$ cat src/rtl/execute_pipe.sv
// Registered LEGv8 execute stage: single-cycle ALU path and an iterative shift-add
// multiplier, both feeding an EX/MEM output register with a valid/stall handshake.
module execute_pipe #(
   parameter int unsigned N        = 64,
   parameter int unsigned MUL_STEP = 1
) (
   input  logic         clk,
   input  logic         reset,
   input  logic         valid_E,
   output logic         ready_E,
   input  logic         AluSrc_E,
   input  logic [3:0]   AluControl_E,
   input  logic         mul_E,
   input  logic [N-1:0] PC_E,
   input  logic [N-1:0] signImm_E,
   input  logic [N-1:0] readData1_E,
   input  logic [N-1:0] readData2_E,
   input  logic         stall_M,
   output logic         valid_M,
   output logic [N-1:0] aluResult_M,
   output logic         zero_M,
   output logic [N-1:0] PCBranch_M,
   output logic [N-1:0] writeData_M
);

   localparam int unsigned ITERS = N / MUL_STEP;
   localparam int unsigned CW    = (ITERS > 1) ? $clog2(ITERS) : 1;
   localparam logic [CW-1:0] LAST = CW'(ITERS - 1);
   localparam logic [N-1:0] DIGIT_MASK = ~({N{1'b1}} << MUL_STEP);

   typedef enum logic [0:0] {StIdle, StMul} state_t;

   state_t        state;
   logic [N-1:0]  a_q, b_q, pcb_q, wd_q, acc_q;
   logic [CW-1:0] cnt;

   logic [N-1:0]  opb, alu_res, pcb_next;
   logic [N-1:0]  a_shift, digit, partial, acc_next;
   logic [31:0]   sh;
   logic          accept, out_free, last;

   assign ready_E  = (state == StIdle) && !(valid_M && stall_M) && !reset;
   assign accept   = valid_E && ready_E;
   assign out_free = !valid_M || !stall_M;
   assign last     = (cnt == LAST);
   assign opb      = AluSrc_E ? signImm_E : readData2_E;
   assign pcb_next = PC_E + (signImm_E << 2);

   always_comb begin
      alu_res = '0;
      case (AluControl_E)
         4'b0000: alu_res = readData1_E & opb;
         4'b0001: alu_res = readData1_E | opb;
         4'b0010: alu_res = readData1_E + opb;
         4'b0110: alu_res = readData1_E - opb;
         4'b0111: alu_res = opb;
         4'b1100: alu_res = ~(readData1_E | opb);
         default: alu_res = '0;
      endcase
   end

   // One radix-2^MUL_STEP digit of B per cycle, LSB digit first.
   always_comb begin
      sh       = 32'(cnt) * MUL_STEP;
      a_shift  = a_q << sh;
      digit    = (b_q >> sh) & DIGIT_MASK;
      partial  = a_shift * digit;
      acc_next = acc_q + partial;
   end

   always_ff @(posedge clk) begin
      if (reset) begin
         state       <= StIdle;
         cnt         <= '0;
         a_q         <= '0;
         b_q         <= '0;
         pcb_q       <= '0;
         wd_q        <= '0;
         acc_q       <= '0;
         valid_M     <= 1'b0;
         aluResult_M <= '0;
         zero_M      <= 1'b1;
         PCBranch_M  <= '0;
         writeData_M <= '0;
      end else begin
         // Memory stage takes the result; a load below overrides this.
         if (valid_M && !stall_M) valid_M <= 1'b0;
         case (state)
            StIdle: begin
               if (accept) begin
                  if (mul_E) begin
                     a_q   <= readData1_E;
                     b_q   <= opb;
                     pcb_q <= pcb_next;
                     wd_q  <= readData2_E;
                     acc_q <= '0;
                     cnt   <= '0;
                     state <= StMul;
                  end else begin
                     valid_M     <= 1'b1;
                     aluResult_M <= alu_res;
                     zero_M      <= (alu_res == '0);
                     PCBranch_M  <= pcb_next;
                     writeData_M <= readData2_E;
                  end
               end
            end
            StMul: begin
               if (!last) begin
                  acc_q <= acc_next;
                  cnt   <= cnt + 1'b1;
               end else if (out_free) begin
                  valid_M     <= 1'b1;
                  aluResult_M <= acc_next;
                  zero_M      <= (acc_next == '0);
                  PCBranch_M  <= pcb_q;
                  writeData_M <= wd_q;
                  state       <= StIdle;
               end
            end
            default: state <= StIdle;
         endcase
      end
   end

endmodule

$ cat config.mk
export PLATFORM = ihp-sg13g2
export DESIGN_NAME = execute_pipe
export DESIGN_NICKNAME = d
export VERILOG_FILES = /design/src/rtl/execute_pipe.sv
export SDC_FILE = /design/constraint.sdc
export NUM_CORES = 2
export LEC_CHECK = 0
export BUFFER_PORTS_ARGS = -buffer_cell sg13g2_buf_2
export CAP_MARGIN = 10
export CORE_UTILIZATION = 60
export CTS_BUF_LIST = sg13g2_buf_4
export DETAILED_ROUTE_END_ITERATION = 6
export HOLD_SLACK_MARGIN = 0.15
export PLACE_DENSITY = 0.81
export SLEW_MARGIN = 30
export SYNTH_ARGS = -nofsm -noshare
export SYNTH_HDL_FRONTEND = slang
export SYNTH_SLANG_ARGS = --single-unit
$ cat constraint.sdc
create_clock -name clk -period 8.32 [get_ports clk]
set_clock_uncertainty 0.05 [all_clocks]
set_input_delay 0.832 -clock clk [delete_from_list [all_inputs] [get_ports clk]]
set_output_delay 0.832 -clock clk [all_outputs]
set_load 0.01 [all_outputs]
Word level (Yosys, flattened, before mapping)
Cells that the tools add are included.
{"block": "classes", "n_mux": 41, "n_eq_ne": 12, "reduce_logical": 16, "addsub": 5, "multipliers": 1, "bitwise_logic": 4, "shifts": 2}
{"cell": "64-bit 2-to-1 mux", "n": 16}
{"cell": "64-bit one-hot mux with 2 select lines", "n": 4}
{"cell": "64-bit one-hot mux with 6 select lines", "n": 1}
{"cell": "64-bit adder", "n": 3}
{"cell": "64-bit logical NOT", "n": 2}
{"cell": "64-bit AND", "n": 1}
{"cell": "64-bit by 1-bit multiplier with 64-bit output", "n": 1}
{"cell": "64-bit inverter", "n": 1}
{"cell": "64-bit OR", "n": 1}
{"cell": "64-bit by 6-bit left shift with 64-bit output", "n": 1}
{"cell": "64-bit by 6-bit right shift with 1-bit output", "n": 1}
{"cell": "64-bit subtractor", "n": 1}
{"cell": "6-bit 2-to-1 mux", "n": 3}
{"cell": "1-bit 2-to-1 mux", "n": 13}
{"cell": "6-bit one-hot mux with 2 select lines", "n": 1}
{"cell": "4-bit by 3-bit equality test with 1-bit output, second input constant", "n": 2}
{"cell": "2-bit inequality test, second input constant", "n": 4}
{"cell": "6-bit by 1-bit adder with 6-bit output, second input constant", "n": 1}
{"cell": "6-bit equality test, second input constant", "n": 1}
{"cell": "1-bit one-hot mux with 2 select lines", "n": 3}
{"cell": "3-bit AND reduction", "n": 2}
{"cell": "1-bit logical AND", "n": 5}
{"cell": "4-bit by 1-bit equality test with 1-bit output, second input constant", "n": 1}
{"cell": "4-bit by 2-bit equality test with 1-bit output, second input constant", "n": 1}
{"cell": "7 further kinds", "n": 11}
{"block": "word_totals", "out_inout_bits": 195, "input_bits": 266, "register_bits": 521}

Logic depth before layout (Yosys ltp)
{"block": "logic_depth", "word_depth": 8, "depth_mapped": 37, "ltp_nobuf": 27}

Worst setup path after synthesis
No wires, ideal clock.
{"block": "synth_timing", "kind": "input-to-reg", "from": "in AluSrc_E", "to": "reg zero_M", "arrival_time_ns": 4.549, "path_stages": 34, "slack_ns": 3.594, "cell_sequence": "buf_8 > buf_8 > mux2_1 > buf_4 > or2_1 > buf_4 > or2_1 > nor4_1 > or3_1 > buf_4 > nand4_1 > a221oi_1 > or4_1 > nand3_1 > a21o_1 > a21o_1 > buf_2 > a21o_1 > buf_2 > o21ai_1 > a22oi_1 > or2_1 > xnor2_1 > a221oi_1 > nand4_1 > nor3_1 > and4_1 > nand3_1 > nor4_1 > nand4_1 > nor4_1 > and3_1 > a21oi_1 > o21ai_1"}
{"block": "synth_between", "elab_chain_cells": 8}
{"element": "start, declared", "line": "11", "rtl": "input logic AluSrc_E,"}
{"element": "64-bit 2-to-1 mux *", "line": "46", "rtl": "assign opb = AluSrc_E ? signImm_E : readData2_E;"}
{"element": "branches (longest 2 deep; another with 64-bit subtractor)"}
{"element": "64-bit one-hot mux with 6 select lines *", "line": "51", "rtl": "case (AluControl_E)"}
{"element": "64-bit logical NOT *", "line": "102", "rtl": "zero_M <= (alu_res == '0);"}
{"element": "1-bit 2-to-1 mux *", "line": "91", "rtl": "if (mul_E) begin"}
{"element": "1-bit 2-to-1 mux *", "line": "90", "rtl": "if (accept) begin"}
{"element": "1-bit one-hot mux with 2 select lines *", "line": "88", "rtl": "case (state)"}
{"element": "end signal, assigned", "line": "102"}
{"element": "end signal, assigned", "line": "115", "rtl": "zero_M <= (acc_next == '0);"}
{"element": "end, declared", "line": "21", "rtl": "output logic zero_M,"}
Every way passes the cells marked *. The select of a mux whose other input is x is not followed.
A chain may end at the register's enable or synchronous reset.

Final worst setup path
Same ends and word-level chain as after synthesis.

==> metrics.md <==
| Metric | Value |
|---|---|
| Status | `finished, violations left` |
| Failing checks | `fanout limit` |
| Antenna Cells | `0` |
| Pin count of the biggest net entering global routing | `17` |
| Antenna Nets Post-Route | `0` |
| Slew margin rel. | `73.5%` |
| Vias in the first global route | `about 48,000` |
| Fmax | `around 150 MHz` |
| Number of port buffers | `460` |
| Power share of the combinational group | `about a fifth` |
| Register area share after synthesis | `between 20% and 30%` |
| Hold Crit Class | `reg -> reg` |
| Int Power | `~4.6 mW` |
| Worst hold stages | `2` |
| Total congestion overflow | `0` |
| Critical Path RT | `around 8.7 ns` |
| Seq cells post-synth | `~520` |
| Cells after synthesis | `between 6,000 and 7,000` |
| Initial antenna violation count | `1` |
| Ys flop type | `dfrbpq_1` |
| Die Ht | `between 400 and 500 um` |
| DR WL/cell | `between 30 and 40 um` |
| Synthesized cell area | `roughly 90,000 sq um` |
| Synth Area per Inst | `around 13 sq um` |
| Cts repair resizes | `0` |
| Initial core utilization | `~60%` |
| First-pass GRT wire length | `around 340,000 um` |
| FF-to-FF End | `aluResult_M[62]` |
| Num CTS Buffers | `roughly 120` |
| Area delta synth->final | `7.03%` |
| Netlist cell types | `42` |
| Power Dens Cells | `65.3 nW/um^2` |
| DR pass1 iterations | `5` |
| Peak VDD IR | `roughly 1.6 mV` |
| Well Taps | `0` |
| Gr busiest metal | `Metal2` |
| Final Cycle Share | `79.2%` |
| Fin. max-slew vios | `0` |
| GRT Total Usage | `16.3%` |
| Non-filler instance count after layout | `7,627` |
| Max-fanout violation count | `1` |
| Fraction of layout cells with a size suffix above 1 | `approximately 9%` |
| GRT Metal4 Usage | `between 1.5 and 2%` |
| Metal3 GRT Util | `roughly a quarter` |
| Sw Share | `roughly a quarter` |
| Sw power | `1.55 mW` |
| Post-Route WL | `~230,000 um` |
| Via count | `between 50,000 and 60,000` |
| Post-CTS Setup Inserts | `0` |
| Critical path's slowest cell | `nand4_1` |
| Critical Path Sink Type | `flip-flop` |
| Final setup fails | `0` |
| Top-area cell type share of the netlist area | `between 20% and 30%` |
| Setup TNS | `0 ns` |
| Flop-to-flop setup slack | `2.31 ns` |
| # IOs | `between 400 and 500` |
| Sink of the worst hold path | `aluResult_M[51]` |
| Hold Violations, Final | `0` |
| DRC | `0` |
| Hold_buf cts | `0` |
| HP Start | `aluResult_M[51]` |
| # nets final | `7,816` |
| Leakage Power | `3610 nW` |
| Die X | `418 um` |
| Max-cap viol count | `0` |
| Area occupied by multi-input gates | `about 53,000 sq um` |
| Clk Latency, worst-skew pair | `0.55 ns` |
| CTS Root Cell | `buf_4` |
| RSZ-0062 raised after global routing | `no` |
| Pwr Total | `6.17 mW` |
| Measured slew at the worst slew-check pin | `approximately 0.66 ns` |
| Crit path largest cell delay | `~0.33 ns` |
| RD Place Congestion | `0.628` |
| Filler cell count | `just under 8,000` |
| Metal2 Track Usage GR | `a little under two fifths` |
| Critical path fanouts, max | `8` |
| Sequential share of power | `between 50 and 60%` |
| FF+latch area | `roughly 26,000 sq um` |
| Crit-path most repeated cell | `buf_1` |
| Via/cell ratio | `about 6.6` |
| CTS tree | `built` |
| Synth warn | `1` |
| Placed cells | `7,433` |
| Dominant cell type by area after synthesis | `dfrbpq_1` |
| Count leader, synth | `nor2_1` |
| Clock Path Buffers | `3` |
| Startpoint Class | `input port` |
| Num rows | `101` |
| Synth cell count leaders | `999 x nor2_1, 844 x nand2_1, 658 x buf_1` |
| Critical Path AT | `6.97 ns` |
| Clock share of power | `21.1%` |
| Die Footprint | `approximately 180,000 sq um` |
| Crit Path Class | `in -> reg` |
| Sink Count | `521` |
| Synth top area cells | `dfrbpq_1 29%, nor2_1 8.2%, nand2_1 6.9%` |
| H-Tree Depth | `4` |
| Register-to-Register Path Depth | `32` |
| Initial drt markers | `around 4,300` |
| Reg2reg start | `cnt[1]` |
| Clk slew on worst S/H paths | `about 0.050 ns` |
| Post-DP HPWL | `~190,000 um` |
| Tmin final | `about 6.6 ns` |
| Core area | `between 100,000 and 150,000 sq um` |
[worst max-delay path by stage]
stage	from	endpoint	slack, ns
after floorplan	AluSrc_E	zero_M	3.59
after global placement	AluSrc_E	zero_M	1.50
after detailed placement	AluSrc_E	zero_M	1.34
after CTS	AluSrc_E	zero_M	1.92
after global routing	AluSrc_E	zero_M	1.37
final	AluSrc_E	zero_M	1.73
[routing by layer]
layer   vias to the layer above  wire [um]
Metal3                     2539     103000
Metal5                        -       1650
Metal4                      125      20500
Metal1                    24500          -
Metal2                    23100     104000
[metrics by stage]
step	cell area [sq um]	worst slack [ns]	hold WS, ns	util, %
detailed placement	92100	1.34	0.239	63.0
CTS	94400	1.92	0.252	64.6
finish	94400	1.73	0.250	64.6
global route	94400	1.37	0.264	64.6
global placement	92100	1.50	0.233	63.0
floorplan	92000	3.59	0.227	-
[cell usage in the layout, fill, tap and decap left out, types with 21 or more instances in the layout]
cell type	count
nor3_1	334
or2_1	61
inv_1	197
nand2b_1	56
and2_1	103
or4_1	22
tiehi	521
nand3_1	143
o21ai_1	449
nor2_1	999
nor4_1	58
or3_1	21
nand4_1	49
xnor2_1	300
a21oi_1	585
buf_1	597
nand2_1	844
mux4_1	72
mux2_1	327
a22oi_1	172
dfrbpq_1	521
buf_2	461
nor2b_1	84
xor2_1	112
a21o_1	115
a221oi_1	146
buf_4	129
and4_1	24
and3_1	31
[registers in the layout, indices dropped and copies added, names as in the netlist]
name,flops
PCBranch_M,64
a_q,64
acc_q,64
aluResult_M,64
b_q,64
cnt,6
pcb_q,64
state,1
valid_M,1
wd_q,64
writeData_M,64
zero_M,1
[power groups by stage]
stage / Sequential, mW / Clock [mW] / Combinational, mW
finish: 3.58 / 1.30 / 1.29
global route: 3.58 / 1.40 / 1.40
global placement: 3.62 / 0 / 1.23
floorplan: 3.62 / 0 / 0.913
detailed placement: 3.62 / 0 / 1.25
CTS: 3.58 / 1.28 / 1.26
[cell type report]
| type | count | area share (%) |
|---|---|---|
| repair buffers | 1058 | 9.02 |
| multi-input cells | 5176 | 56.6 |
| inverters | 157 | 0.911 |
| clock buffers | 129 | 1.98 |
| clock inverters | 65 | 0.448 |
| flip-flops and latches | 521 | 27.0 |
| tie cells | 521 | 4.00 |
[worst max-delay path, delay by kind of cell]
family	cells	cell delay, ns
AO/OA/AOI/OAI	5	0.45
XOR/XNOR	2	0.26
buffers and inverters	12	2.21
multiplexers	1	0.31
AND/OR/NAND/NOR	16	2.92
[logic make-up (layout without fill, tap and decap cells)]
family                 after synthesis  after routing  share of synthesized area [%]
AO/OA/AOI/OAI                     1479           1479                           17.0
flip-flops                         521            521                           28.9
XOR/XNOR                           412            412                           6.78
other                                1            521                        0.00823
buffers and inverters             1070           1409                           10.5
multiplexers                       399            399                           9.83
AND/OR/NAND/NOR                   2886           2886                           27.0
No activity file was read; power rests on OpenSTA's default activity.
